===== src/rtl/legv8_pkg.sv =====
// Shared encodings for the LEGv8 multi-cycle controller: opcodes, instruction
// classes, ALU/SEU select codes, FSM states and error codes.
package legv8_pkg;

    typedef enum logic [2:0] {
        ST_FETCH  = 3'd0,
        ST_DECODE = 3'd1,
        ST_EXEC   = 3'd2,
        ST_MEM    = 3'd3,
        ST_WB     = 3'd4,
        ST_HALT   = 3'd5
    } state_t;

    // CLS_ILL is the reset value of the latched class register.
    typedef enum logic [3:0] {
        CLS_ILL  = 4'd0,
        CLS_ADD  = 4'd1,
        CLS_SUB  = 4'd2,
        CLS_AND  = 4'd3,
        CLS_ORR  = 4'd4,
        CLS_ADDI = 4'd5,
        CLS_SUBI = 4'd6,
        CLS_LD   = 4'd7,
        CLS_ST   = 4'd8,
        CLS_CBZ  = 4'd9,
        CLS_B    = 4'd10
    } cls_t;

    localparam logic [10:0] OP_ADD     = 11'h458;
    localparam logic [10:0] OP_SUB     = 11'h658;
    localparam logic [10:0] OP_AND     = 11'h450;
    localparam logic [10:0] OP_ORR     = 11'h550;
    localparam logic [10:0] OP_ADDI_LO = 11'h488;
    localparam logic [10:0] OP_ADDI_HI = 11'h489;
    localparam logic [10:0] OP_SUBI_LO = 11'h688;
    localparam logic [10:0] OP_SUBI_HI = 11'h689;
    localparam logic [10:0] OP_LDUR    = 11'h7C2;
    localparam logic [10:0] OP_STUR    = 11'h7C0;
    localparam logic [10:0] OP_CBZ_LO  = 11'h5A0;
    localparam logic [10:0] OP_CBZ_HI  = 11'h5A7;
    localparam logic [10:0] OP_B_LO    = 11'h0A0;
    localparam logic [10:0] OP_B_HI    = 11'h0BF;

    localparam logic [2:0] ALU_AND  = 3'b000;
    localparam logic [2:0] ALU_ORR  = 3'b001;
    localparam logic [2:0] ALU_ADD  = 3'b010;
    localparam logic [2:0] ALU_SUB  = 3'b110;
    localparam logic [2:0] ALU_PASS = 3'b111;

    localparam logic [1:0] SEU_I  = 2'b00;
    localparam logic [1:0] SEU_D  = 2'b01;
    localparam logic [1:0] SEU_CB = 2'b10;
    localparam logic [1:0] SEU_B  = 2'b11;

    localparam logic [1:0] ERR_NONE = 2'b00;
    localparam logic [1:0] ERR_ILL  = 2'b01;
    localparam logic [1:0] ERR_TO   = 2'b10;

    function automatic logic in_range(input logic [10:0] op,
                                      input logic [10:0] lo,
                                      input logic [10:0] hi);
        return (op >= lo) && (op <= hi);
    endfunction

endpackage


===== src/rtl/legv8_decode.sv =====
// Pure combinational opcode classifier: IR[31:21] -> instruction class.
module legv8_decode
    import legv8_pkg::*;
(
    input  logic [10:0] i_opcode,
    output cls_t        o_cls
);

    always_comb begin
        o_cls = CLS_ILL;
        if (i_opcode == OP_ADD)                               o_cls = CLS_ADD;
        else if (i_opcode == OP_SUB)                          o_cls = CLS_SUB;
        else if (i_opcode == OP_AND)                          o_cls = CLS_AND;
        else if (i_opcode == OP_ORR)                          o_cls = CLS_ORR;
        else if (in_range(i_opcode, OP_ADDI_LO, OP_ADDI_HI))  o_cls = CLS_ADDI;
        else if (in_range(i_opcode, OP_SUBI_LO, OP_SUBI_HI))  o_cls = CLS_SUBI;
        else if (i_opcode == OP_LDUR)                         o_cls = CLS_LD;
        else if (i_opcode == OP_STUR)                         o_cls = CLS_ST;
        else if (in_range(i_opcode, OP_CBZ_LO, OP_CBZ_HI))    o_cls = CLS_CBZ;
        else if (in_range(i_opcode, OP_B_LO, OP_B_HI))        o_cls = CLS_B;
    end

endmodule


===== src/rtl/multicycle_ctrl.sv =====
// Multi-cycle LEGv8 sequencer: FETCH/DECODE/EXEC/MEM/WB with a DMIO req/ack
// handshake, memory timeout, sticky error halt and retired-instruction counter.
module multicycle_ctrl
    import legv8_pkg::*;
#(
    parameter int MEM_TIMEOUT = 15,
    parameter int TO_W        = 4,
    parameter int CNT_W       = 16
) (
    input  logic             clk,
    input  logic             rst,
    input  logic             run,
    input  logic [10:0]      opcode,
    input  logic             zero,
    input  logic             mem_ack,
    output logic             ir_wr,
    output logic             pc_wr,
    output logic             pc_src,
    output logic             reg2loc,
    output logic [1:0]       seu,
    output logic             alu_src,
    output logic [2:0]       alu_op,
    output logic             mem_req,
    output logic             mem_wr,
    output logic             mem_to_reg,
    output logic             reg_wr,
    output logic [2:0]       state,
    output logic             halted,
    output logic [1:0]       err,
    output logic [CNT_W-1:0] retired
);

    state_t             r_state;
    state_t             w_next;
    cls_t               r_cls;
    cls_t               w_dec_cls;
    cls_t               w_cls;
    logic [TO_W-1:0]    r_to_cnt;
    logic [1:0]         r_err;
    logic [CNT_W-1:0]   r_retired;
    logic               w_retire;
    logic               w_to_expire;

    legv8_decode u_decode (
        .i_opcode (opcode),
        .o_cls    (w_dec_cls)
    );

    // In DECODE the class register is being loaded, so act on the live decode.
    assign w_cls = (r_state == ST_DECODE) ? w_dec_cls : r_cls;

    // Expiry is the MEM cycle that would push the wait count to MEM_TIMEOUT.
    assign w_to_expire = (r_state == ST_MEM) && !mem_ack &&
                         (r_to_cnt == TO_W'(MEM_TIMEOUT - 1));

    always_ff @(posedge clk) begin
        if (rst) begin
            r_state <= ST_FETCH;
        end else begin
            r_state <= w_next;
        end
    end

    always_comb begin
        w_next = r_state;
        case (r_state)
            ST_FETCH:  w_next = run ? ST_DECODE : ST_FETCH;
            ST_DECODE: begin
                if (w_cls == CLS_ILL)     w_next = ST_HALT;
                else if (w_cls == CLS_B)  w_next = ST_FETCH;
                else                      w_next = ST_EXEC;
            end
            ST_EXEC: begin
                case (w_cls)
                    CLS_ADD, CLS_SUB, CLS_AND, CLS_ORR,
                    CLS_ADDI, CLS_SUBI:   w_next = ST_WB;
                    CLS_LD, CLS_ST:       w_next = ST_MEM;
                    CLS_CBZ:              w_next = ST_FETCH;
                    default:              w_next = ST_HALT;
                endcase
            end
            ST_MEM: begin
                if (mem_ack)           w_next = (w_cls == CLS_ST) ? ST_FETCH : ST_WB;
                else if (w_to_expire)  w_next = ST_HALT;
                else                   w_next = ST_MEM;
            end
            ST_WB:     w_next = ST_FETCH;
            ST_HALT:   w_next = ST_HALT;
            default:   w_next = ST_HALT;
        endcase
    end

    always_comb begin
        ir_wr      = 1'b0;
        pc_wr      = 1'b0;
        pc_src     = 1'b0;
        reg2loc    = 1'b0;
        seu        = SEU_I;
        alu_src    = 1'b0;
        alu_op     = ALU_AND;
        mem_req    = 1'b0;
        mem_wr     = 1'b0;
        mem_to_reg = 1'b0;
        reg_wr     = 1'b0;
        halted     = 1'b0;
        w_retire   = 1'b0;

        // ALU/SEU selects stay asserted from EXEC through MEM and WB so the
        // datapath result (address or writeback value) does not move.
        if (r_state == ST_EXEC || r_state == ST_MEM || r_state == ST_WB) begin
            case (w_cls)
                CLS_ADD:  alu_op = ALU_ADD;
                CLS_SUB:  alu_op = ALU_SUB;
                CLS_AND:  alu_op = ALU_AND;
                CLS_ORR:  alu_op = ALU_ORR;
                CLS_ADDI: begin alu_src = 1'b1; seu = SEU_I; alu_op = ALU_ADD; end
                CLS_SUBI: begin alu_src = 1'b1; seu = SEU_I; alu_op = ALU_SUB; end
                CLS_LD:   begin alu_src = 1'b1; seu = SEU_D; alu_op = ALU_ADD; end
                CLS_ST: begin
                    alu_src = 1'b1;
                    seu     = SEU_D;
                    alu_op  = ALU_ADD;
                    reg2loc = 1'b1;
                end
                default: ;
            endcase
        end

        case (r_state)
            ST_FETCH:  ir_wr = run;
            ST_DECODE: begin
                if (w_cls == CLS_B) begin
                    seu      = SEU_B;
                    pc_src   = 1'b1;
                    pc_wr    = 1'b1;
                    w_retire = 1'b1;
                end
            end
            ST_EXEC: begin
                if (w_cls == CLS_CBZ) begin
                    reg2loc  = 1'b1;
                    alu_op   = ALU_PASS;
                    alu_src  = 1'b0;
                    seu      = SEU_CB;
                    pc_src   = zero;
                    pc_wr    = 1'b1;
                    w_retire = 1'b1;
                end
            end
            ST_MEM: begin
                mem_req = 1'b1;
                mem_wr  = (w_cls == CLS_ST);
                if (mem_ack && w_cls == CLS_ST) begin
                    pc_wr    = 1'b1;
                    w_retire = 1'b1;
                end
            end
            ST_WB: begin
                reg_wr     = 1'b1;
                mem_to_reg = (w_cls == CLS_LD);
                pc_wr      = 1'b1;
                w_retire   = 1'b1;
            end
            ST_HALT:   halted = 1'b1;
            default:   ;
        endcase
    end

    always_ff @(posedge clk) begin
        if (rst) begin
            r_cls     <= CLS_ILL;
            r_to_cnt  <= '0;
            r_err     <= ERR_NONE;
            r_retired <= '0;
        end else begin
            if (r_state == ST_DECODE) begin
                r_cls <= w_dec_cls;
            end
            if (r_state == ST_MEM && !mem_ack) begin
                r_to_cnt <= r_to_cnt + 1'b1;
            end else begin
                r_to_cnt <= '0;
            end
            if (r_state == ST_DECODE && w_dec_cls == CLS_ILL) begin
                r_err <= ERR_ILL;
            end else if (w_to_expire) begin
                r_err <= ERR_TO;
            end
            if (w_retire) begin
                r_retired <= r_retired + 1'b1;
            end
        end
    end

    assign state   = r_state;
    assign err     = r_err;
    assign retired = r_retired;

endmodule


===== config.mk =====
export PLATFORM = asap7
export DESIGN_NAME = multicycle_ctrl
export DESIGN_NICKNAME = d
export VERILOG_FILES = /design/src/rtl/legv8_pkg.sv /design/src/rtl/legv8_decode.sv /design/src/rtl/multicycle_ctrl.sv
export SDC_FILE = /design/constraint.sdc
export NUM_CORES = 1
export LEC_CHECK = 0
export ABC_AREA = 1
export BUFFER_PORTS_ARGS = -buffer_cell BUFx2_ASAP7_75t_R
export CAP_MARGIN = 10
export CORE_MARGIN = 2.5
export CORE_UTILIZATION = 25
export CORNER = BC
export DETAILED_ROUTE_END_ITERATION = 6
export HOLD_SLACK_MARGIN = 12.0
export PLACE_DENSITY_LB_ADDON = 0.15
export REMOVE_ABC_BUFFERS = 1
export SLEW_MARGIN = 20
export SYNTH_ARGS = -nofsm -noshare
export SYNTH_HDL_FRONTEND = slang
export SYNTH_HIERARCHICAL = 1
export SYNTH_MINIMUM_KEEP_SIZE = 0
export SYNTH_SLANG_ARGS = --single-unit
export TNS_END_PERCENT = 100

===== constraint.sdc =====
# times in ps, capacitances in fF
create_clock -name clk -period 765 [get_ports clk]
set_clock_uncertainty 10 [all_clocks]
set_input_delay 38.25 -clock clk [delete_from_list [all_inputs] [get_ports clk]]
set_output_delay 38.25 -clock clk [all_outputs]
set_load 2 [all_outputs]

===== asap7_excerpts/config.mk =====
# Excerpt of asap7/config.mk
# A value set with ?= is a default, which the design's own settings replace.
export DONT_USE_CELLS          = *x1p*_ASAP7* *xp*_ASAP7*
export DONT_USE_CELLS          += SDF* ICG*
export MIN_ROUTING_LAYER       ?= M2
export MIN_CLK_ROUTING_LAYER   ?= M4
export MAX_ROUTING_LAYER       ?= M7

===== asap7_excerpts/tech.lef =====
# Excerpt of asap7/lef/asap7_tech_1x_201209.lef
LAYER M1
  TYPE ROUTING ;
  DIRECTION VERTICAL ;
  PITCH 0.036 ;
  WIDTH 0.018 ;
END M1
LAYER M2
  TYPE ROUTING ;
  DIRECTION HORIZONTAL ;
  WIDTH 0.018 ;
  PITCH 0.045 0.036 ;
END M2
LAYER M3
  TYPE ROUTING ;
  DIRECTION VERTICAL ;
  PITCH 0.036 ;
  WIDTH 0.018 ;
END M3
LAYER M4
  TYPE ROUTING ;
  DIRECTION HORIZONTAL ;
  PITCH 0.048 ;
  WIDTH 0.024 ;
END M4
LAYER M5
  TYPE ROUTING ;
  DIRECTION VERTICAL ;
  PITCH 0.048 ;
  WIDTH 0.024 ;
END M5
LAYER M6
  TYPE ROUTING ;
  DIRECTION HORIZONTAL ;
  PITCH 0.064 ;
  WIDTH 0.032 ;
END M6
LAYER M7
  TYPE ROUTING ;
  DIRECTION VERTICAL ;
  PITCH 0.064 ;
  WIDTH 0.032 ;
  TYPE ROUTING ;
  DIRECTION VERTICAL ;
END M7
# Excerpt of asap7/lef/asap7sc7p5t_28_R_1x_220121a.lef
SITE asap7sc7p5t
  CLASS CORE ;
  SIZE 0.054 BY 0.270 ;
END asap7sc7p5t

===== asap7_excerpts/setRC.tcl =====
# Excerpt of asap7/setRC.tcl
# Resistance in kohm and capacitance in fF, per um of wire. Final timing uses extracted values instead.
set_layer_rc -layer M2 -resistance 4.62311E-02 -capacitance 1.84542E-01
set_layer_rc -layer M3 -resistance 3.63251E-02 -capacitance 1.53955E-01
set_layer_rc -layer M4 -resistance 2.03083E-02 -capacitance 1.89434E-01
set_layer_rc -layer M5 -resistance 1.93005E-02 -capacitance 1.71593E-01
set_layer_rc -layer M6 -resistance 1.18619E-02 -capacitance 1.76146E-01
set_layer_rc -layer M7 -resistance 1.25311E-02 -capacitance 1.47030E-01
set_wire_rc -signal -resistance 3.23151E-02 -capacitance 1.73323E-01
set_wire_rc -clock -resistance 5.13971E-02 -capacitance 1.44549E-01

===== asap7_excerpts/cells.lib =====
/* An excerpt, not the whole library; the values are those that the flow read. Cells: for some kinds
   of gate, the type with the most instances after synthesis (run 1). It also covers part of the
   worst setup path after layout (run 1). Delay tables are given for some arcs of that path. Further
   tables are examples, with their first few index points only. Units and nominal conditions, the
   same in each file, are given once. Everything else is left out. */
/* asap7/lib/NLDM/asap7sc7p5t_INVBUF_RVT_FF_nldm_220122.lib.gz */
library (asap7sc7p5t_INVBUF_RVT_FF_nldm_211120) {
  delay_model : table_lookup;
  capacitive_load_unit (1,ff);
  leakage_power_unit : "1pW";
  time_unit : "1ps";
  voltage_unit : "1V";
  input_threshold_pct_fall : 50;
  input_threshold_pct_rise : 50;
  nom_temperature : 0;
  nom_voltage : 0.77;
  output_threshold_pct_fall : 50;
  output_threshold_pct_rise : 50;
  slew_lower_threshold_pct_fall : 10;
  slew_lower_threshold_pct_rise : 10;
  slew_upper_threshold_pct_fall : 90;
  slew_upper_threshold_pct_rise : 90;
  operating_conditions (PVT_0P77V_0C) {
    process : 1;
    temperature : 0;
    voltage : 0.77;
  }
  lu_table_template (delay_template_7x7_x1) {
    variable_1 : input_net_transition;
    variable_2 : total_output_net_capacitance;
  }
  cell (BUFx2_ASAP7_75t_R) {
    area : 0.0729;
    pin (Y) {
      direction : output;
      function : "A";
      max_capacitance : 92.16;
      timing () {
        related_pin : "A";
        timing_sense : positive_unate;
        timing_type : combinational;
        cell_fall (delay_template_7x7_x1) {
          index_1 ("5, 10, 20, 40, 80, 160, 320");
          index_2 ("1.44, 2.88, 5.76, 11.52, 23.04, 46.08, 92.16");
          values ( \
            "13.3951, 15.6055, 19.421, 26.363, 39.8217, 66.6058, 120.096", \
            "15.033, 17.2451, 21.0313, 27.9712, 41.4448, 68.2199, 121.71", \
            "18.1586, 20.3794, 24.1683, 31.066, 44.5322, 71.325, 124.821", \
            "22.9131, 25.2633, 29.1814, 36.1697, 49.6531, 76.4239, 129.922", \
            "29.5341, 32.0679, 36.0939, 43.2757, 56.7233, 83.4518, 136.725", \
            "38.7051, 41.5085, 45.8997, 53.2235, 66.7106, 93.3994, 146.873", \
            "51.8613, 55.0698, 59.9474, 67.7138, 81.4166, 108.192, 161.789" \
          );
        }
      }
    }
    pin (A) {
      direction : input;
      capacitance : 0.577042;
    }
  }
  cell (INVx1_ASAP7_75t_R) {
    area : 0.04374;
    leakage_power () {
      value : 32.6162;
    }
    pin (Y) {
      direction : output;
      function : "!A";
      max_capacitance : 46.08;
    }
    pin (A) {
      direction : input;
      capacitance : 0.683716;
    }
  }
}
/* asap7/lib/NLDM/asap7sc7p5t_OA_RVT_FF_nldm_211120.lib.gz */
library (asap7sc7p5t_OA_RVT_FF_nldm_211120) {
  cell (OAI21x1_ASAP7_75t_R) {
    area : 0.11664;
    leakage_power () {
      value : 91.5746;
    }
    pin (Y) {
      direction : output;
      function : "(!A1 * !A2) + (!B)";
      max_capacitance : 46.08;
    }
    pin (A1) {
      direction : input;
      capacitance : 1.23921;
    }
    pin (A2) {
      direction : input;
      capacitance : 1.07892;
    }
    pin (B) {
      direction : input;
      capacitance : 1.37889;
    }
  }
}
/* asap7/lib/NLDM/asap7sc7p5t_SIMPLE_RVT_FF_nldm_211120.lib.gz */
library (asap7sc7p5t_SIMPLE_RVT_FF_nldm_250407) {
  lu_table_template (delay_template_7x7) {
    variable_1 : input_net_transition;
    variable_2 : total_output_net_capacitance;
  }
  power_lut_template (power_template_7x7) {
    variable_1 : input_transition_time;
    variable_2 : total_output_net_capacitance;
  }
  cell (NAND2x1_ASAP7_75t_R) {
    area : 0.08748;
    cell_leakage_power : 73.0228;
    leakage_power () {
      value : 73.0228;
    }
    pin (Y) {
      direction : output;
      function : "(!A) + (!B)";
      max_capacitance : 46.08;
      timing () {
        related_pin : "B";
        timing_sense : negative_unate;
        timing_type : combinational;
        cell_fall (delay_template_7x7) {
          index_1 ("5, 10, 20, 40, 80, 160, 320");
          index_2 ("0.72, 1.44, 2.88, 5.76, 11.52, 23.04, 46.08");
          values ( \
            "5.07962, 6.60964, 9.56679, 15.401, 26.994, 50.1675, 96.4414", \
            "6.2146, 8.04685, 11.0664, 16.9149, 28.5445, 51.6913, 98.0291", \
            "7.52647, 9.95867, 13.8238, 19.9753, 31.6101, 54.7895, 101.113", \
            "9.01385, 12.2779, 17.3905, 25.3686, 37.7962, 60.9974, 107.375", \
            "10.4924, 14.7092, 21.5665, 32.2384, 48.427, 73.4517, 119.847", \
            "11.2839, 16.9624, 26.0131, 40.2937, 61.8858, 94.5008, 144.766", \
            "10.0819, 17.6799, 29.8127, 48.5209, 77.6413, 121.129, 186.739" \
          );
        }
      }
      internal_power () {
        related_pin : "B";
        rise_power (power_template_7x7) {
          index_1 ("5, 10, 20");
          index_2 ("0.72, 1.44, 2.88");
          values ( \
            "0.258992, 0.283162, 0.305277", \
            "0.236216, 0.257186, 0.281577", \
            "0.228164, 0.240709, 0.257539" \
          );
        }
      }
    }
    pin (A) {
      direction : input;
      capacitance : 1.07898;
    }
    pin (B) {
      direction : input;
      capacitance : 1.08055;
    }
  }
  cell (NOR2x1_ASAP7_75t_R) {
    area : 0.08748;
    cell_leakage_power : 45.8729;
    leakage_power () {
      value : 45.8729;
    }
    pin (Y) {
      direction : output;
      function : "(!A * !B)";
      max_capacitance : 46.08;
      internal_power () {
        related_pin : "B";
        rise_power (power_template_7x7) {
          index_1 ("5, 10, 20");
          index_2 ("0.72, 1.44, 2.88");
          values ( \
            "0.582777, 0.596245, 0.607077", \
            "0.567803, 0.578972, 0.593691", \
            "0.565157, 0.570824, 0.580211" \
          );
        }
      }
    }
    pin (A) {
      direction : input;
      capacitance : 1.08944;
    }
    pin (B) {
      direction : input;
      capacitance : 1.10419;
    }
  }
}

* The excerpt's cells in the synthesized netlist (run 1) *
instances and area
  cell                           count  area of all instances (sq um)
  NOR2x1                         61     5.336
  INVx1                          49     2.143
  NAND2x1                        48     4.199
  OAI21x1                        31     3.616
  BUFx2                          4      0.292
  types not in the excerpt (24)  154    24.188
  all cells                      347    39.774

* Cell delays on the worst setup path of the routed design (run 1) *
Loads are pin plus wire capacitance. Wire resistance can move a delay away from a plain table lookup.

start of the path
  kind = reg2out
  clock arrival at the launching flip-flop = 40.2 ps

arcs
  cell      pins     transitions  input wire delay (ps)  slew at the input (ps)  fanout  load capacitance (fF)  arc delay (ps)  arrival at the output (ps)
  DFFHQNx1  CLK->QN  rise->rise   0.0                    14.3                    11      13.59                  74.8            115.0
  INVx1     A->Y     rise->fall   2.0                    90.0                    13      14.64                  61.2            178.3
  OAI21x1   A1->Y    fall->rise   3.7                    91.8                    1       1.49                   25.3            207.2
  OAI21x1   B->Y     rise->fall   0.1                    29.4                    4       4.47                   20.7            228.1
  NAND2x1   A->Y     fall->rise   0.3                    29.6                    4       5.43                   28.7            257.1
  NOR3x1    A->Y     rise->fall   0.4                    40.9                    5       4.25                   25.2            282.6
  NOR2x1    B->Y     fall->rise   0.4                    31.6                    1       1.58                   14.2            297.2
  NAND2x1   B->Y     rise->fall   0.2                    18.4                    11      13.85                  33.8            331.3
  BUFx2     A->Y     fall->fall   4.5                    70.6                    1       2.42                   29.5            365.3

at the end point
  arrival time = 365.7 ps
  required time = 716.8 ps
  path slack = 351.1 ps

==> insert_results.sql, run 1 <==
INSERT INTO impl_metrics (metric_group, metric, value, unit) VALUES
('setup_path', 'cp_data_required_time', '717', 'ps'),
('grt', 'wire_length_of_the_first_global_routing_pass', '1420', 'um'),
('synthesis', 'post_synthesis_compound_gate_area_fraction', '0.184', ''),
('cts', 'clock_pin_slew_of_the_registers_on_the_worst_case_setup_and_hold_paths', '15', 'ps'),
('final_layout', 'layout.cells.non_filler', '485', ''),
('setup_path', 'critical_path_peak_fanout', '13', ''),
('placed_design', 'place.detailed.hpwl', '758', 'um'),
('floorplan', 'die_area', '310', 'um^2'),
('cts', 'tritoncts_num_sinks', '29', ''),
('synthesis', 'syn_area', '39.8', 'um^2'),
('placed_design', 'postPlaceCellArea', '44.7', 'um^2'),
('grt', 'globalRouteTotalUtil', '0.0364', ''),
('pwr', 'p_leak', '0.0274', 'uW'),
('run', 'max-cap-violations', '0', ''),
('timing', 'final_max_slew_viol_count', '0', ''),
('timing', 'tightest_slew', '109', 'ps'),
('timing', 'final_worst_path_period_share', '0.541', ''),
('setup_path', 'timing_worst_setup_path_type', 'reg2out', ''),
('final_layout', 'n_antenna_cell', '0', ''),
('cts', 'tritoncts', 'built', ''),
('placed_design', 'placedCellCount', '477', ''),
('timing', 'timing.slew.headroom', '0.660', ''),
('cts', 'total_cts_buffers', '5', ''),
('synthesis', 'synth-seq-cells', '29', ''),
('routing', 'final_antenna_net_count', '0', ''),
('timing', 'achievable-frequency', '2420', 'MHz'),
('run_status', 'status', 'finished, final reports clean', ''),
('floorplan', 'floorplan.core_area', '152', 'um^2'),
('final_layout', 'finalNetCount', '410', ''),
('synthesis', 'largest_family_of_logic_cells_by_synthesized_area', 'simple AND/OR/NAND/NOR gates', ''),
('cts', 'cts_max_level', '2', ''),
('synthesis', 'synthesized_area_divided_by_synthesized_cell_count', '0.115', 'um^2'),
('cts', 'cts_setup_buffers', '0', ''),
('timing', 'hold_viol_final', '0', ''),
('routing', 'vias_per_cell', '5.75', ''),
('setup_path', 'worstSetupEndpoint', 'pc_wr', ''),
('cts', 'number_of_buffers_on_the_longest_clock_path', '2', ''),
('placed_design', 'place_congestion', '0.552', ''),
('synthesis', 'seq_total_area_yosys', '0.213', ''),
('synthesis', 'ys_async_sr_fraction', '0', ''),
('final_layout', 'finish.instance_area', '45.5', 'um^2'),
('setup_path', 'ff2ff_path_depth', '9', ''),
('pwr', 'power_per_cell_area', '8120', 'nW/um^2'),
('synthesis', 'postSynth.topFlopCell', 'DFFHQNx1', ''),
('setup_path', 'critical-path-slowest-cell', 'DFFHQNx1', ''),
('floorplan', 'floorplan.io_pins', '52', ''),
('routing', 'avgRoutedWirePerCell', '1.87', 'um'),
('timing', 'timing.final.setup_violations', '0', ''),
('timing', 'min_tclk_post_route', '414', 'ps'),
('synthesis', 'netlist_instances', '347', ''),
('cts', 'postCtsResizedCells', '0', ''),
('floorplan', 'die_h', '17.6', 'um'),
('grt', 'grt_pass1_vias', '2850', ''),
('setup_path', 'worstReg2RegStart', 'state[1]', ''),
('timing', 'rsz0062_at_grt', 'false', ''),
('setup_path', 'worstPathCellList', 'INVx1 -> OAI21x1 -> OAI21x1 -> NAND2x1 -> NOR3x1 -> NOR2x1 -> NAND2x1 -> BUFx2', ''),
('setup_path', 'timing.reg2reg.setup_slack', '414', 'ps'),
('timing', 'hold-worst-slack', '17.9', 'ps'),
('final_layout', 'mostFrequentLayoutCells', 'NOR2x1, BUFx2, INVx1', ''),
('final_layout', 'commonest_non_fill_non_tap_cell_in_the_layout', 'NOR2x1', ''),
('floorplan', 'floorplan.rows', '45', ''),
('grt', 'grt_start_max_net_pins', '17', ''),
('final_layout', 'area_growth_syn_to_layout', '14.3', '%'),
('routing', 'route.final.wire_length', '906', 'um'),
('routing', 'drcViolationCount', '0', ''),
('pwr', 'peakVddDrop', '1.50', 'mV'),
('synthesis', 'synth_xor_xnor_area_share', '0.0444', ''),
('setup_path', 'cp_data_arrival_time', '366', 'ps'),
('floorplan', 'start_util', '0.261', ''),
('routing', 'drt-initial-drc-count', '28', ''),
('cts', 'clk_latency', '41', 'ps');
==> state kept, by name, indices dropped and copies added (netlist names) <==
register	cells
retired	16
err	2
state	3
r_to_cnt	4
r_cls	4
==> final cells by class <==
| type | instances | area (um^2) |
|---|---|---|
| Clock buffer | 7 | 0.700 |
| Clock inverter | 1 | 0.0729 |
| Fill cell | 775 | 107 |
| Inverter | 57 | 2.65 |
| Multi-Input combinational cell | 250 | 27.2 |
| Sequential cell | 29 | 8.46 |
| Tap cell | 90 | 2.62 |
| Timing Repair Buffer | 51 | 3.72 |
==> per-stage QoR <==
stage	setup slack [ps]	power, uW	util
after detailed placement	399	331	0.294
after global routing	335	387	0.299
final	351	369	0.299
after CTS	353	374	0.299
after global placement	404	331	0.294
after floorplan	439	287	-
==> worst max-delay path, delay by kind of cell, from the launching register on <==
kind                   cells  cell delay, ps
DFF                        1              75
buffers and inverters      2              91
AOI/OAI and AO/OA          2              46
and+or+nand+nor            4             102
==> synthesized netlist by cell type, types with 2 or more instances <==
cell type,count,area (um^2)
XOR2x2,11,1.76
AND2x2,5,0.437
OAI21x1,31,3.62
AO21x1,8,0.700
INVx1,49,2.14
NAND2x2,8,1.17
BUFx6f,3,0.437
AND3x1,14,1.22
BUFx12f,2,0.525
NOR3x1,8,1.28
NAND3x1,16,2.57
AOI21x1,20,2.33
OA211x2,2,0.233
BUFx3,2,0.175
AND4x1,3,0.306
INVx2,7,0.408
DFFHQNx1,29,8.46
BUFx2,4,0.292
NOR2x1,61,5.34
NAND2x1,48,4.20
NOR2x2,8,1.17
==> logic make-up after synthesis <==
group           Yosys count
xor+xnor                 11
compound gates           64
flops                    29
buf+inv                  68
simple gates            175
==> where the power goes <==
| group | internal, uW | total, uW | leakage [uW] | switching, uW |
|---|---|---|---|---|
| logic | 77.5 | 228 | 0.0220 | 151 |
| registers | 81.4 | 97.6 | 0.00476 | 16.2 |
| clock network | 21.1 | 43.4 | 0.000560 | 22.3 |
| total | 180 | 369 | 0.0274 | 189 |
==> worst min path at each step <==
stage	slack, ps	endpoint	depth (start not counted)	startpoint
after floorplan	23	err[0]	1	rst
after global placement	36	r_to_cnt[2]	2	r_to_cnt[2]
after detailed placement	36	r_to_cnt[2]	2	r_to_cnt[2]
after CTS	18	err[0]	2	rst
after global routing	19	r_to_cnt[0]	4	mem_ack
final	18	err[0]	2	rst
==> metal layers <==
layer  wire (um)  track usage  vias up
M3           425       0.0709       91
M5            52       0.0138        0
M6             0            0        0
M1             -            -     1185
M7             0            0        -
M4            57       0.0161       37
M2           371       0.0761     1474
Note: power is estimated with default switching activity, not from simulation.
==> run 2, diff against run 1 <==
Settings changed: ABC_AREA 1 to 0.
Clock period 765 ps to 430 ps, I/O delays scaled along.
==> run 2 against run 1 <==
  * Clock-buffer cell count unchanged
  * Utilization up 1.3 points
  * Routed wire length shrank 20%
  * Combinational power grew 17%
  * Via count is 13% lower
  * Global-route usage down 0.14 points
  * First-iteration DRC count grew 75%
  * Power up 31%
  * Die area shrank 19%
==> insert_results.sql, run 2 <==
INSERT INTO impl_metrics (metric_group, metric, value, unit) VALUES
('run_status', 'status', 'finished, final reports clean', ''),
('pwr', 'peakVddDrop', '4.39', 'mV'),
('setup_path', 'timing.reg2reg.setup_slack', '158', 'ps'),
('synthesis', 'post_synthesis_compound_gate_area_fraction', '0.194', ''),
('placed_design', 'port_buffers', '51', ''),
('setup_path', 'critical_path_capture_point_type', 'output pin', ''),
('synthesis', 'postSynth.topFlopCell', 'DFFHQNx1', ''),
('synthesis', 'ys_warn_count', '33', ''),
('floorplan', 'die_h', '15.9', 'um'),
('cts', 'clockRootBuffer', 'BUFx4', ''),
('final_layout', 'mostFrequentLayoutCells', 'BUFx2, INVx1, DFFHQNx1', ''),
('setup_path', 'critical_path.reg2reg.endpoint', 'retired[4]', ''),
('final_layout', 'final-seq-area', '8.46', 'um^2'),
('synthesis', 'synth_area_leader_cell', 'DFFHQNx1', ''),
('final_layout', 'commonest_non_fill_non_tap_cell_in_the_layout', 'BUFx2', ''),
('cts', 'cts_max_level', '2', ''),
('timing', 'timing.final.setup_violations', '0', ''),
('timing', 'tightest_slew', '137', 'ps'),
('routing', 'm3RoutedLength', '328', 'um'),
('setup_path', 'cp_data_required_time', '399', 'ps'),
('timing', 'hold_viol_final', '0', ''),
('routing', 'overall_via_count_from_detail_route', '2424', ''),
('pwr', 'power_per_cell_area', '13700', 'nW/um^2'),
('final_layout', 'multiInputGateArea', '17.9', 'um^2'),
('setup_path', 'timing_worst_setup_path_type', 'reg2out', ''),
('synthesis', 'synthesized_area_divided_by_synthesized_cell_count', '0.115', 'um^2'),
('final_layout', 'n_antenna_cell', '0', ''),
('worst_hold_path', 'hold_path_class', 'in2reg', ''),
('setup_path', 'worstSetupEndpoint', 'seu[0]', ''),
('routing', 'route.final.wire_length', '728', 'um'),
('setup_path', 'cp_data_arrival_time', '289', 'ps'),
('setup_path', 'setup.worst_path.start_class', 'flop', ''),
('timing', 'min_tclk_post_route', '321', 'ps'),
('timing', 'final_max_slew_viol_count', '0', ''),
('placed_design', 'place_congestion', '0.536', ''),
('timing', 'final_worst_path_period_share', '0.746', ''),
('synthesis', 'netlist.area_leader.share', '0.287', ''),
('grt', 'overflow', '0', ''),
('synthesis', 'ys_async_sr_fraction', '0', ''),
('timing', 'rsz0062_at_grt', 'false', ''),
('timing', 'setup_total_negative_slack', '0', 'ps'),
('pwr', 'p_leak', '0.0226', 'uW'),
('grt', 'grt_pass1_vias', '2230', ''),
('synthesis', 'synth_xor_xnor_area_share', '0.0446', ''),
('floorplan', 'die_area', '251', 'um^2'),
('routing', 'wirelength_m2', '291', 'um'),
('floorplan', 'floorplan.io_pins', '52', ''),
('floorplan', 'floorplan.rows', '39', ''),
('timing', 'timing.slew.headroom', '0.573', ''),
('setup_path', 'worstReg2RegStart', 'state[1]', ''),
('synthesis', 'cell_with_the_most_instances_after_synthesis', 'INVx1', ''),
('setup_path', 'setup.worst_path.start', 'state[1]', ''),
('run', 'max-cap-violations', '0', ''),
('final_layout', 'num-fill-cells', '567', ''),
('placed_design', 'place.detailed.hpwl', '593', 'um'),
('synthesis', 'syn_area', '29.4', 'um^2'),
('floorplan', 'start_util', '0.259', ''),
('final_layout', 'flip_flop_count_of_the_largest_register_after_layout', '16', ''),
('cts', 'tritoncts_num_sinks', '29', ''),
('synthesis', 'synth_area_leaders', 'DFFHQNx1, AND3x1, INVx1', ''),
('final_layout', 'area_growth_syn_to_layout', '20.5', '%'),
('routing', 'firstDrtPassIters', '2', ''),
('synthesis', 'synth_simple_gate_area_share', '0.370', ''),
('grt', 'wire_length_of_the_first_global_routing_pass', '1120', 'um'),
('setup_path', 'critical_path_peak_fanout', '12', ''),
('cts', 'number_of_buffers_on_the_longest_clock_path', '2', ''),
('timing', 'achievable-frequency', '3120', 'MHz'),
('cts', 'tritoncts', 'built', ''),
('floorplan', 'die_w', '15.9', 'um'),
('synthesis', 'fraction_of_the_mapped_netlist_area_in_adder_cells', '0', ''),
('synthesis', 'seq_total_area_yosys', '0.287', ''),
('grt', 'grt_start_max_net_pins', '25', ''),
('synthesis', 'synth-seq-cells', '29', ''),
('routing', 'final_antenna_net_count', '0', ''),
('setup_path', 'ff2ff_path_depth', '6', ''),
('routing', 'wl_m4', '72', 'um'),
('cts', 'clock_pin_slew_of_the_registers_on_the_worst_case_setup_and_hold_paths', '14', 'ps'),
('routing', 'vias_per_cell', '6.26', ''),
('cts', 'total_cts_buffers', '5', ''),
('cts', 'clk_latency', '40', 'ps'),
('synthesis', 'synth_commonest_cells', 'INVx1, DFFHQNx1, AND3x1, AND2x2', ''),
('routing', 'drcViolationCount', '0', ''),
('synthesis', 'largest_family_of_logic_cells_by_synthesized_area', 'simple AND/OR/NAND/NOR gates', ''),
('pwr', 'design_power_total', '485', 'uW'),
('synthesis', 'netlist_instances', '257', ''),
('final_layout', 'layout-drive-gt1-share', '0.424', ''),
('floorplan', 'floorplan.core_area', '114', 'um^2'),
('routing', 'avgRoutedWirePerCell', '1.88', 'um'),
('grt', 'globalRouteTotalUtil', '0.0350', ''),
('routing', 'drt-initial-drc-count', '49', ''),
('final_layout', 'finalNetCount', '325', ''),
('synthesis', 'synth_cell_type_count', '36', '');
[run 2: cell types whose count changed after synthesis, moves of 9 or more]
cell     change
NAND2x1     -36
AND2x2      +15
XOR2x2       -9
OAI21x1     -26
NOR2x1      -51
AOI21x1     -16
OA21x2      +11
OR5x1        +9
AND3x1      +10
NAND3x1     -16
[run 2: stage by stage]
step                      utilization  std cells  hold slack, ps  instance area [um^2]  setup slack [ps]
final                           0.312        387            16.7                  35.5               109
after global routing            0.312        387            16.9                  35.5              97.5
after CTS                       0.312        387            15.8                  35.5               109
after detailed placement        0.303        375            26.0                  34.4               106
after global placement          0.303        375            26.2                  34.4               109
after floorplan                     -        246            6.23                  28.4               133
[run 2: worst min-delay path by stage]
stage	from	endpoint	slack, ps	depth (start not counted)
2_1_floorplan	rst	state[2]	6	1
3_3_place_gp	rst	state[2]	26	2
3_5_place_dp	rst	state[2]	26	2
4_1_cts	run	state[0]	16	5
5_1_grt	run	state[0]	17	5
6_report	run	state[0]	17	5
[run 2: what timing repair did]
item | 4_1_cts | 5_1_grt
setup buffers | 0 | 0
endpoints found under the hold margin | 5 | 0
hold buffers | 5 | 0
gates resized for setup | 0 | 0
[run 2: cell type report]
type / instances / share of cell area
Clock buffer: 7 / 0.0197
Inverter: 46 / 0.0580
Multi-Input combinational cell: 171 / 0.505
Sequential cell: 29 / 0.238
Tap cell: 78 / 0.0641
Timing Repair Buffer: 56 / 0.115
[run 2: kinds of logic (layout without fill, tap and decap cells)]
family / Yosys count / count (layout)
compound gates: 49 / 49
xor+xnor: 8 / 8
buf+inv: 57 / 109
flops: 29 / 29
simple gates: 114 / 114
[run 2: critical path: stages, from the launching register on]
cell and delay [ps]:
DFFHQNx1 59, NAND2x2 30, NOR2x1 37, AO21x1 43, AND4x1 27, OR2x2 19
AO21x1 14, BUFx2 16
[run 2: layer usage]
layer | global-route usage | part of all wire
M2 | 0.0726 | 0.40
M3 | 0.0675 | 0.45
M4 | 0.0174 | 0.099
M5 | 0.0135 | 0.049
M6 | 0 | 0
M7 | 0 | 0
[run 2: power by group]
group          internal, uW  switching [uW]  leakage [uW]
clock network          36.3            34.8      0.000511
logic                   119             149        0.0173
registers               125            21.6       0.00477
total                   280             205        0.0226
==> run 3, diff against run 2 <==
Clock period 430 ps to 330 ps, I/O delays scaled along.
==> run 3 against run 2 <==
  * Sequential power grew 27%
  * Non-clock buffer count rose by 3
  * Setup slack got worse by 95 ps
  * Critical path depth stayed put
  * Routed wire length grew 0.96%
  * Global-route usage is essentially flat
  * Clock-buffer cell count is 1 lower
  * Register-to-register slack got worse by 98 ps
  * Power is 34% higher
  * Via count fell by 1.9%
  * Critical endpoint unchanged
==> insert_results.sql, run 3 (synthesis results as in run 2) <==
INSERT INTO impl_metrics (metric_group, metric, value, unit) VALUES
('floorplan', 'die_area', '251', 'um^2'),
('routing', 'avgRoutedWirePerCell', '1.88', 'um'),
('final_layout', 'n_antenna_cell', '0', ''),
('worst_hold_path', 'hold_path_class', 'in2reg', ''),
('pwr', 'peakVddDrop', '5.19', 'mV'),
('final_layout', 'flip_flop_count_of_the_largest_register_after_layout', '16', ''),
('placed_design', 'place.detailed.hpwl', '604', 'um'),
('grt', 'wire_length_of_the_first_global_routing_pass', '1130', 'um'),
('final_layout', 'mostFrequentLayoutCells', 'BUFx2, INVx1, DFFHQNx1', ''),
('setup_path', 'crit_family', 'simple AND/OR/NAND/NOR gates', ''),
('placed_design', 'placedCellCount', '377', ''),
('setup_path', 'critical_path_capture_point_type', 'output pin', ''),
('grt', 'globalRouteTotalUtil', '0.0347', ''),
('pwr', 'design_power_total', '652', 'uW'),
('timing', 'final_max_slew_viol_count', '0', ''),
('pwr', 'power_per_cell_area', '18200', 'nW/um^2'),
('final_layout', 'commonest_non_fill_non_tap_cell_in_the_layout', 'BUFx2', ''),
('cts', 'number_of_buffers_on_the_longest_clock_path', '2', ''),
('cts', 'total_cts_buffers', '5', ''),
('setup_path', 'setup.worst_path.start_class', 'flop', ''),
('timing', 'rsz0062_at_grt', 'false', ''),
('floorplan', 'die_h', '15.9', 'um'),
('routing', 'final_antenna_net_count', '0', ''),
('setup_path', 'cp_data_arrival_time', '289', 'ps'),
('floorplan', 'die_w', '15.9', 'um'),
('setup_path', 'timing_worst_setup_path_type', 'reg2out', ''),
('final_layout', 'area_growth_syn_to_layout', '21.7', '%'),
('routing', 'route.final.wire_length', '735', 'um'),
('setup_path', 'path_buf_inv', '1', ''),
('setup_path', 'critical-path-max-stage-delay', '59', 'ps'),
('setup_path', 'worstPathCellList', 'NAND2x2 -> NOR2x1 -> AO21x1 -> AND4x1 -> OR2x2 -> AO21x1 -> BUFx2', ''),
('setup_path', 'critical-path-slowest-cell', 'DFFHQNx1', ''),
('timing', 'tightest_slew', '138', 'ps'),
('cts', 'tritoncts_num_sinks', '29', ''),
('floorplan', 'floorplan.rows', '39', ''),
('pwr', 'p_leak', '0.0230', 'uW'),
('timing', 'timing.slew.headroom', '0.568', ''),
('floorplan', 'floorplan.core_area', '114', 'um^2'),
('floorplan', 'floorplan.io_pins', '52', ''),
('setup_path', 'cp_data_required_time', '304', 'ps'),
('cts', 'clk_latency', '41', 'ps'),
('timing', 'setup_total_negative_slack', '0', 'ps'),
('timing', 'final_worst_path_period_share', '0.956', ''),
('final_layout', 'layout.cells.non_filler', '390', ''),
('final_layout', 'layout-drive-gt1-share', '0.429', ''),
('final_layout', 'finalNetCount', '328', ''),
('placed_design', 'port_buffers', '51', ''),
('cts', 'tritoncts', 'built', ''),
('grt', 'grt_pass1_vias', '2215', ''),
('timing', 'worst_slack', '14.4', 'ps'),
('cts', 'cts_max_level', '2', ''),
('grt', 'grt_start_max_net_pins', '25', ''),
('grt', 'overflow', '0', ''),
('timing', 'timing.final.setup_violations', '0', ''),
('routing', 'firstDrtPassIters', '3', ''),
('final_layout', 'num-fill-cells', '568', ''),
('timing', 'hold_viol_final', '0', ''),
('cts', 'clockRootBuffer', 'BUFx4', ''),
('floorplan', 'start_util', '0.259', ''),
('placed_design', 'place_congestion', '0.541', ''),
('routing', 'drt-initial-drc-count', '46', ''),
('routing', 'drcViolationCount', '0', ''),
('routing', 'overall_via_count_from_detail_route', '2379', ''),
('timing', 'hold-worst-slack', '15.3', 'ps'),
('run_status', 'status', 'finished, final reports clean', ''),
('setup_path', 'critical_path_peak_fanout', '12', ''),
('timing', 'achievable-frequency', '3170', 'MHz'),
('placed_design', 'pre_cts_ws', '23.7', 'ps'),
('cts', 'clock_pin_slew_of_the_registers_on_the_worst_case_setup_and_hold_paths', '15', 'ps'),
('timing', 'min_tclk_post_route', '316', 'ps'),
('cts', 'postCtsResizedCells', '0', ''),
('routing', 'vias_per_cell', '6.10', ''),
('run', 'max-cap-violations', '0', ''),
('setup_path', 'cpMostUsedCell', 'AO21x1', '');
run 3: cell type report:
type,count,area [um^2],area share
multi-input combinational,171,17.9,0.500
timing repair buffer,59,4.33,0.121
clock inverter,1,0.0729,0.00203
clock buffer,6,0.744,0.0207
sequential,29,8.46,0.236
inverter,46,2.06,0.0574
tap,78,2.27,0.0635
run 3: layer usage:
layer | vias to the layer above | share of wire | track usage | routed length (um)
M5 | 0 | 0.046 | 0.0121 | 34
M3 | 90 | 0.45 | 0.0658 | 328
M2 | 1261 | 0.42 | 0.0760 | 310
M7 | - | 0 | 0 | 0
M4 | 31 | 0.086 | 0.0155 | 63
M6 | 0 | 0 | 0 | 0
M1 | 997 | - | - | -
run 3: power by group:
group / internal, uW / switching (uW)
sequential: 163 / 23.3
combinational: 159 / 200
clock: 58.1 / 48.2
run 3: metrics by stage:
| step | util | cell area (um^2) |
|---|---|---|
| 2_1_floorplan | - | 28.4 |
| 5_1_grt | 0.315 | 35.8 |
| 3_3_place_gp | 0.304 | 34.6 |
| 3_5_place_dp | 0.304 | 34.6 |
| 6_report | 0.315 | 35.8 |
| 4_1_cts | 0.315 | 35.8 |
run 3: final timing paths:
check / start / endpoint / depth (start not counted) / slack [ps]
max reg2reg: state[1] / retired[4] / 6 / 60
min reg2reg: retired[12] / retired[12] / 1 / 30
min: rst / err[0] / 5 / 15
max: state[1] / seu[0] / 7 / 14
run 3: repair_timing:
action                                  in CTS  in global routing
endpoints found under the setup margin       0                  0
endpoints found under the hold margin        8                  0
setup buffers                                0                  0
hold buffers                                 6                  0
run 3: worst min-delay path: stages:
cell	delay (ps)
BUFx2	10
BUFx2	11
BUFx2	13
BUFx2	17
NOR2x1	9
